$ cat config.mk
export PLATFORM = asap7
export DESIGN_NAME = tsg_lfsr
export DESIGN_NICKNAME = d
export VERILOG_FILES = /design/src/rtl/tsg_pkg.sv /design/src/rtl/tsg_lfsr.sv
export SDC_FILE = /design/constraint.sdc
export NUM_CORES = 1
export LEC_CHECK = 0
export BUFFER_PORTS_ARGS = -buffer_cell BUFx2_ASAP7_75t_R
export CORE_ASPECT_RATIO = 0.75
export CORE_MARGIN = 0.75
export CORE_UTILIZATION = 50
export CORNER = TC
export DETAILED_ROUTE_END_ITERATION = 6
export PLACE_DENSITY = 0.71
export SYNTH_ARGS = -nofsm -noshare
export SYNTH_HDL_FRONTEND = slang
export SYNTH_SLANG_ARGS = --single-unit
$ cat constraint.sdc
# times in ps, capacitances in fF
create_clock -name clk_i -period 190 [get_ports clk_i]
set_input_delay 9.5 -clock clk_i [delete_from_list [all_inputs] [get_ports clk_i]]
set_output_delay 9.5 -clock clk_i [all_outputs]
set_load 2 [all_outputs]
$ cat src/rtl/tsg_pkg.sv
// Shared constants for the test signal generator: sample modes, FSM states
// and the default LFSR polynomial/seed.
package tsg_pkg;

  localparam logic [1:0] MODE_RANDOM  = 2'd0;
  localparam logic [1:0] MODE_RAMP    = 2'd1;
  localparam logic [1:0] MODE_IMPULSE = 2'd2;
  localparam logic [1:0] MODE_SQUARE  = 2'd3;

  typedef enum logic [1:0] {
    ST_IDLE = 2'd0,
    ST_RUN  = 2'd1,
    ST_DONE = 2'd2
  } tsg_state_e;

  localparam logic [31:0] TSG_DEFAULT_MASK = 32'h8020_0003;
  localparam logic [31:0] TSG_DEFAULT_SEED = 32'hACE1_2345;

endpackage

$ cat src/rtl/tsg_lfsr.sv
// Galois LFSR: loads SEED on reset (0 replaced by 1), shifts once per adv_i.
// Only the low OUT_W bits are exported.
module tsg_lfsr
  import tsg_pkg::*;
#(
  parameter int             W     = 32,
  parameter int             OUT_W = 16,
  parameter logic [W-1:0]   MASK  = W'(TSG_DEFAULT_MASK),
  parameter logic [W-1:0]   SEED  = W'(TSG_DEFAULT_SEED)
) (
  input  logic             clk_i,
  input  logic             rst_i,
  input  logic             adv_i,
  output logic [OUT_W-1:0] state_o
);

  localparam logic [W-1:0] SEED_EFF = (SEED == '0) ? W'(1) : SEED;

  logic [W-1:0] state_q, state_d;

  always_comb begin
    state_d = state_q;
    if (adv_i) begin
      state_d = (state_q >> 1) ^ (state_q[0] ? MASK : '0);
    end
  end

  always_ff @(posedge clk_i or posedge rst_i) begin
    if (rst_i) begin
      state_q <= SEED_EFF;
    end else begin
      state_q <= state_d;
    end
  end

  assign state_o = state_q[OUT_W-1:0];

endmodule

==> impl_metrics.toml, run 1 <==
[clock_tree]
tritoncts = "done"
clock_latency_ps = 51
clk_pin_slew_ps = 31
cts_sinks = 32
cts_root_buf = "BUFx2"
cts_buffer_depth = 2
h-tree-depth = 2
cts_buffers = 5

[worst_hold_path]
min_path_type = "primary input to asynchronous set/reset pin"

[run_status]
status = "finished, final reports clean"

[drt]
vias = 1240
drc_errors = 0
ant_nets = 0
drt_first_pass_iters = 2
routed_wl_um = 279
wl_per_cell_um = 1.16
first_iter_violations = 9
viasPerCell = 5.17

[sta]
final_max_slew_viol_count = 0
setup-violations-final = 0
fin_hold_ws_ps = 9.15
setup_slack_ps = 10.4
setup_tns_ps = 0
skew_ps = 5.09
relSlewSlack = 0.710
rsz0062_at_grt = "false"
hold_violations = 0
fin_crit_sh = 0.945
worstMarginPinSlew_ps = 92.7
fmax_mhz = 5570
post-route-min-period_ps = 180

[pwr]
cellPowerDensity_nw_per_um2 = 24500
power_mw = 0.627
cellLeakagePower_nw = 17.8
irDropWorstVdd_mv = 6.62

[worst_setup_path]
setup.worst_path.class = "register to output port"
path_cells = "BUFx3 -> INVx1 -> BUFx2"
r2r-end = "state_q[21]$_DFFE_PP1P_"
max_stage_delay_ps = 66
ff2ff_setup_slack_ps = 17
reg2reg_depth = 4
path_max_fanout = 3
cp.required_ps = 181
reg2reg_from = "state_q[0]$_DFFE_PP1P_"
path_buf_inv = 3
cp.arrival_ps = 170
critPathTopFamily = "flip-flops"
startpoint_type = "register"
cp_slowest_cell = "DFFASRHQNx1"
end_kind = "output port"

[floorplanning]
start_util = 0.513
die_w_um = 9.24
fp-row-count = 21
io-pin-count = 19
dieArea_um2 = 67.5
die_y_um = 7.30
design.core.area_um2 = 43.8

[global_route]
grt_overflow_total = 0
grt_pass1_vias = 1183
grt_start_max_net_pins = 48
grtUsageTotal = 0.0582
grt_first_pass_wirelength_um = 497

[placement]
place_inst = 227
pre_cts_slack_ps = 30.2
gp_congestion = 0.490
port_buffers = 18
hpwl_um = 185

[yosys]
yosys-top-cells-count = "DFFASRHQNx1, INVx1, NAND2x1, OA21x2, BUFx2"
synth-async-reset-ratio = 1.00
avgSynthCellArea_um2 = 0.145
yosysTopAreaCell = "DFFASRHQNx1"
yosys_warnings = 1
synth_seq_area_share = 0.540
synth_cell_type_count = 13
ys_top_cells_by_area = "DFFASRHQNx1, OA21x2, NAND2x1, INVx1, BUFx2"
synth_seq_cells = 32
synth_area_um2 = 22.5
ys.flop_type = "DFFASRHQNx1"
synth_cells = 155
synth_top_area_share = 0.540

[final_layout]
fin_nets = 200
area_growth_pct = 13.9
reg_top3 = "state_q: 32 flops"
largest_reg_flops = 32
fin_cells = 240
top_register = "state_q"
layout-drive-gt1-share = 0.354
antenna_cells = 0

[flow_run]
max_cap_violations = 0
[worst reg2reg max path, stage by stage, from the launching register on]
cell and delay [ps]:
DFFASRHQNx1 64, BUFx3 23, XNOR2x2 35, NAND2x1 10
OA21x2 24
[layout by cell type, fill, tap and decap left out]
cell,instances
AND2x2,1
INVx3,1
XNOR2x1,1
BUFx6f,2
DFFASRHQNx1,32
BUFx2,26
INVx1,32
OA21x2,31
BUFx10,1
INVx2,1
TIEHIx1,32
NAND2x1,31
XNOR2x2,2
BUFx3,5
[power by group]
part	internal [mW]	switching, mW	total (mW)	leakage, nW
Sequential	0.264	0.0355	0.299	6.32
Combinational	0.111	0.0922	0.203	10.7
Clock	0.0560	0.0678	0.124	0.793
[stage by stage]
step	instance area [µm²]	utilization
2_1_floorplan	23.8	-
3_3_place_gp	24.5	0.558
3_5_place_dp	24.5	0.558
4_1_cts	25.4	0.580
5_1_grt	25.6	0.584
6_report	25.6	0.584
[final cells by class]
class	count	area (µm²)
clock buffers	7	0.642
clock inverters	1	0.0729
fillers	244	18.2
inverters	33	1.46
multi-input cells	66	6.46
flip-flops and latches	32	12.1
well taps	42	1.22
tie cells	32	1.40
repair buffers	27	2.19
[layer usage]
layer | vias to the layer above | routed length (µm) | track usage
M1 | 488 | - | -
M2 | 695 | 116 | 0.127
M3 | 42 | 128 | 0.104
M4 | 15 | 20 | 0.0277
M5 | 0 | 12 | 0.0305
M6 | 0 | 0 | 0
M7 | - | 0 | 0
[kinds of logic (layout without fill, tap and decap cells)]
group,after synthesis,count (layout),synth area share
buffers and inverters,56,68,0.170
AND/OR/NAND/NOR,32,32,0.125
AO/OA/AOI/OAI,31,31,0.141
other,1,32,0.00195
XOR/XNOR,3,3,0.0221
flip-flops,32,32,0.540
[timing repair]
| item | 4_1_cts | 5_1_grt |
|---|---|---|
| gates resized for setup | 0 | 0 |
| setup buffers | 1 | 2 |
| endpoints found under the hold margin | 32 | 0 |
| gates cloned | 0 | 0 |
| hold buffers | 2 | 0 |
| endpoints found under the setup margin | 1 | 1 |
[worst max path at each step]
stage	depth (start not counted)	endpoint	slack, ps	startpoint
after floorplan	3	state_q[21]$_DFFE_PP1P_	21	state_q[0]$_DFFE_PP1P_
after global placement	3	state_q[1]$_DFFE_PP0P_	34	state_q[0]$_DFFE_PP1P_
after detailed placement	3	state_q[1]$_DFFE_PP0P_	30	state_q[0]$_DFFE_PP1P_
after CTS	3	state_o[0]	7	state_q[0]$_DFFE_PP1P_
after global routing	3	state_o[0]	2	state_q[0]$_DFFE_PP1P_
final	3	state_o[0]	10	state_q[0]$_DFFE_PP1P_
No activity file was read; power rests on OpenSTA's default activity.
==> run 2, diff against run 1 <==
==> constraint.sdc (replaced) <==
# times in ps, capacitances in fF
create_clock -name clk_i -period 190 [get_ports clk_i]
set_input_delay 19 -clock clk_i [delete_from_list [all_inputs] [get_ports clk_i]]
set_output_delay 19 -clock clk_i [all_outputs]
set_load 2 [all_outputs]
==> impl_metrics.toml, run 2 (synthesis gave the netlist of run 1 again) <==
[final_layout]
multi_input_area_um2 = 6.46
largest_reg_flops = 32
fin_cells = 242
fin_util = 0.594
reg_top3 = "state_q: 32 flops"
top_register = "state_q"
area_growth_pct = 15.8
antenna_cells = 0
final-seq-area_um2 = 12.1
final_cell_mix = "INVx1, DFFASRHQNx1, TIEHIx1"
fill_cells = 234
fin_nets = 202
layout-drive-gt1-share = 0.360

[worst_setup_path]
critPathLaunch = "state_q[15]$_DFFE_PP0P_"
cp_slowest_cell = "DFFASRHQNx1"
r2r-end = "state_q[21]$_DFFE_PP1P_"
path_cells = "INVx1 -> BUFx2"
max_stage_delay_ps = 68
reg2reg_depth = 4
setup.worst_path.class = "register to output port"
end_kind = "output port"
reg2reg_from = "state_q[0]$_DFFE_PP1P_"
path_max_fanout = 2
startpoint_type = "register"
endpoint = "state_o[15]"
cp.arrival_ps = 162
cp.required_ps = 171
ff2ff_setup_slack_ps = 12

[sta]
fin_hold_ws_ps = 4.01
setup-violations-final = 0
fin_crit_sh = 0.952
fmax_mhz = 5530
setup_tns_ps = 0
skew_ps = 5.11
final_max_slew_viol_count = 0
post-route-min-period_ps = 181
relSlewSlack = 0.680
worstMarginPinSlew_ps = 102
hold_violations = 0

[drt]
vias = 1269
viasPerCell = 5.24
ant_nets = 0
wl_per_cell_um = 1.21
first_iter_violations = 41
routed_wl_um = 292
drt_first_pass_iters = 2
drc_errors = 0

[global_route]
grt_start_max_net_pins = 49
grtUsageTotal = 0.0598
grt_first_pass_wirelength_um = 506
grt_overflow_total = 0
grt_pass1_vias = 1232

[clock_tree]
tritoncts = "done"
cts_buffers = 5
cts_buffer_depth = 2
clock_latency_ps = 52
cts_sinks = 32
h-tree-depth = 2
clk_pin_slew_ps = 29
cts_root_buf = "BUFx2"

[floorplanning]
die_w_um = 9.24
dieArea_um2 = 67.5
fp-row-count = 21
die_y_um = 7.30
design.core.area_um2 = 43.8
start_util = 0.513
io-pin-count = 19

[flow_run]
max_cap_violations = 0

[pwr]
cellLeakagePower_nw = 18.7
power_mw = 0.656
irDropWorstVdd_mv = 7.37
cellPowerDensity_nw_per_um2 = 25200

[placement]
gp_congestion = 0.508
port_buffers = 18
place_inst = 227
hpwl_um = 193

[worst_hold_path]
min_path_type = "primary input to asynchronous set/reset pin"

[run_status]
status = "finished, final reports clean"
-- run 2: routing by layer --
layer | wire (µm) | global-route usage | up-vias
M1 | - | - | 492
M2 | 118 | 0.129 | 712
M3 | 141 | 0.112 | 50
M4 | 20 | 0.0265 | 15
M5 | 12 | 0.0299 | 0
M6 | 0 | 0 | 0
M7 | 0 | 0 | -
-- run 2: repair_timing --
action / 4_1_cts / 5_1_grt
setup endpoints to repair: 1 / 5
pin swaps: 0 / 0
setup buffers: 2 / 4
resized for setup: 0 / 1
endpoints found under the hold margin: 33 / 0
hold buffers: 2 / 0
-- run 2: worst min path at each step --
stage                from                 endpoint  slack, ps
global route        rst_i  state_q[11]$_DFFE_PP0P_          4
global placement    rst_i  state_q[15]$_DFFE_PP0P_         50
detailed placement  rst_i  state_q[14]$_DFFE_PP0P_         49
floorplan           adv_i  state_q[26]$_DFFE_PP1P_         51
CTS                 rst_i  state_q[11]$_DFFE_PP0P_          4
finish              rst_i  state_q[14]$_DFFE_PP0P_          4
-- run 2: worst max-delay path, delay by kind of cell, from the launching register on --
| kind | cells | cell delay (ps) |
|---|---|---|
| DFF | 1 | 68 |
| buffers and inverters | 2 | 43 |
-- run 2: per-stage QoR --
| stage | cell area, µm² | worst slack [ps] |
|---|---|---|
| 5_1_grt | 26.0 | -0.158 |
| 4_1_cts | 25.7 | 1.33 |
| 2_1_floorplan | 23.8 | 21.3 |
| 3_3_place_gp | 24.5 | 33.9 |
| 6_report | 26.0 | 9.21 |
| 3_5_place_dp | 24.5 | 30.6 |
-- run 2: area by class of cell --
class	instances	share of cell area
clock buffer	8	0.0365
inverter	33	0.0561
multi-input combinational	66	0.248
sequential	32	0.467
tap	42	0.0471
tie	32	0.0538
timing repair buffer	29	0.0914
-- run 2: report_power, final --
group	switching, mW	internal [mW]	leakage [nW]	total (mW)
clock network	0.0665	0.0880	1.19	0.154
logic	0.0910	0.110	11.2	0.201
registers	0.0367	0.264	6.32	0.301
==> run 3, diff against run 2 <==
BUFFER_PORTS_ARGS = not set   (was -buffer_cell BUFx2_ASAP7_75t_R)
DONT_BUFFER_PORTS = 1   (was not set)
PLACE_DENSITY = 0.68   (was 0.71)
==> impl_metrics.toml, run 3 (synthesis gave the netlist of run 1 again) <==
[pwr]
switchingPower_mw = 0.182
comb_power_share = 0.288
internal_power_mw = 0.402
cellLeakagePower_nw = 15.7
p_seq_frac = 0.513
p_clk_frac = 0.199
power_mw = 0.584
cellPowerDensity_nw_per_um2 = 24400
irDropWorstVdd_mv = 6.18
switching_share = 0.311

[final_layout]
fin_nets = 179
final_area_um2 = 24.0
antenna_cells = 0
fill_cells = 237
area_growth_pct = 6.69
final_cell_mix = "INVx1, DFFASRHQNx1, TIEHIx1"
layout-drive-gt1-share = 0.273
top_register = "state_q"
reg_top3 = "state_q: 32 flops"
largest_reg_flops = 32

[clock_tree]
clk_pin_slew_ps = 29
tritoncts = "done"
clock_latency_ps = 49
cts_buffers = 5
cts_sinks = 32
cts_buffer_depth = 2
h-tree-depth = 2
cts_root_buf = "BUFx2"

[sta]
fmax_mhz = 5590
rsz0062_at_grt = "false"
setup_tns_ps = 0
hold_violations = 0
post-route-min-period_ps = 179
worstMarginPinSlew_ps = 86.7
fin_crit_sh = 0.941
setup-violations-final = 0
final_max_slew_viol_count = 0
relSlewSlack = 0.729
skew_ps = 4.18
setup_slack_ps = 11.1

[drt]
drt_first_pass_iters = 2
wl_per_cell_um = 1.23
drc_errors = 0
routed_wl_um = 269
vias = 1162
viasPerCell = 5.33
first_iter_violations = 20
ant_nets = 0

[floorplanning]
design.core.area_um2 = 43.8
dieArea_um2 = 67.5
die_w_um = 9.24
fp-row-count = 21
io-pin-count = 19
die_y_um = 7.30
start_util = 0.513

[worst_setup_path]
cp.arrival_ps = 160
path_max_fanout = 3
setup.worst_path.class = "register to output port"
startpoint_type = "register"
cp.required_ps = 171
end_kind = "output port"

[global_route]
grt_overflow_total = 0
grt_start_max_net_pins = 64
grt_pass1_vias = 1081
grtUsageTotal = 0.0560
grt_first_pass_wirelength_um = 474

[flow_run]
max_cap_violations = 0

[placement]
pre_cts_slack_ps = 34.2
hpwl_um = 177
port_buffers = 0
gp_congestion = 0.484
dpl_cell_area_um2 = 22.9

[worst_hold_path]
min_path_type = "primary input to asynchronous set/reset pin"

[run_status]
status = "finished, final reports clean"
## run 3: cell types whose count changed in the layout (fill, tap and decap cells not counted), sizes merged
cell / delta
BUF: -24
## run 3: power groups by stage
stage	sequential (mW)	clock (mW)	combinational (mW)
final	0.300	0.116	0.168
after global routing	0.304	0.125	0.179
after CTS	0.300	0.118	0.170
after global placement	0.307	0	0.152
after floorplan	0.308	0	0.172
after detailed placement	0.309	0	0.154
## run 3: stage by stage
step | hold slack, ps | instances | util
6_report | 3.88 | 218 | 0.547
5_1_grt | 2.12 | 218 | 0.547
4_1_cts | 3.35 | 218 | 0.547
3_5_place_dp | 32.8 | 207 | 0.523
3_3_place_gp | 31.9 | 207 | 0.523
2_1_floorplan | 51.3 | 186 | -
## run 3: layer usage
metal  global-route usage  wire length (µm)  vias up  part of all wire
M7                      0                 0        -                 0
M6                      0                 0        0                 0
M5                 0.0224                11        0             0.041
M4                 0.0283                27       20              0.10
M3                  0.104               123       50              0.46
M2                  0.123               106      647              0.39
M1                      -                 -      445                 -
## run 3: final timing paths
check | startpoint | to | slack [ps] | cells past startpoint
max in group asynchronous | rst_i | state_q[31]$_DFFE_PP1P_ | 139 | 4
min reg2reg | state_q[28]$_DFFE_PP0P_ | state_q[27]$_DFFE_PP1P_ | 64 | 2
min in group clk_i | adv_i | state_q[21]$_DFFE_PP1P_ | 20 | 3
min | rst_i | state_q[7]$_DFFE_PP0P_ | 4 | 4
max reg2reg | state_q[0]$_DFFE_PP1P_ | state_q[1]$_DFFE_PP0P_ | 14 | 4
max | state_q[0]$_DFFE_PP1P_ | state_o[0] | 11 | 2
## run 3: timing repair
item | in CTS | in global routing
hold buffers | 3 | 0
setup buffers | 1 | 0
hold endpoints to repair | 64 | 0
setup endpoints to repair | 1 | 0
## run 3: cell type report
type                            count  area [µm²]  share of cell area
Sequential cell                    32        12.1               0.506
Multi-Input combinational cell     66        6.46               0.270
Inverter                           33        1.46              0.0609
Tie cell                           32        1.40              0.0584
Tap cell                           42        1.22              0.0511
Clock buffer                        7       0.642              0.0268
Timing Repair Buffer                6       0.642              0.0268
## run 3: worst max-delay path: stages (launching register included)
cell,delay (ps)
DFFASRHQNx1,67
BUFx3,28
INVx1,15
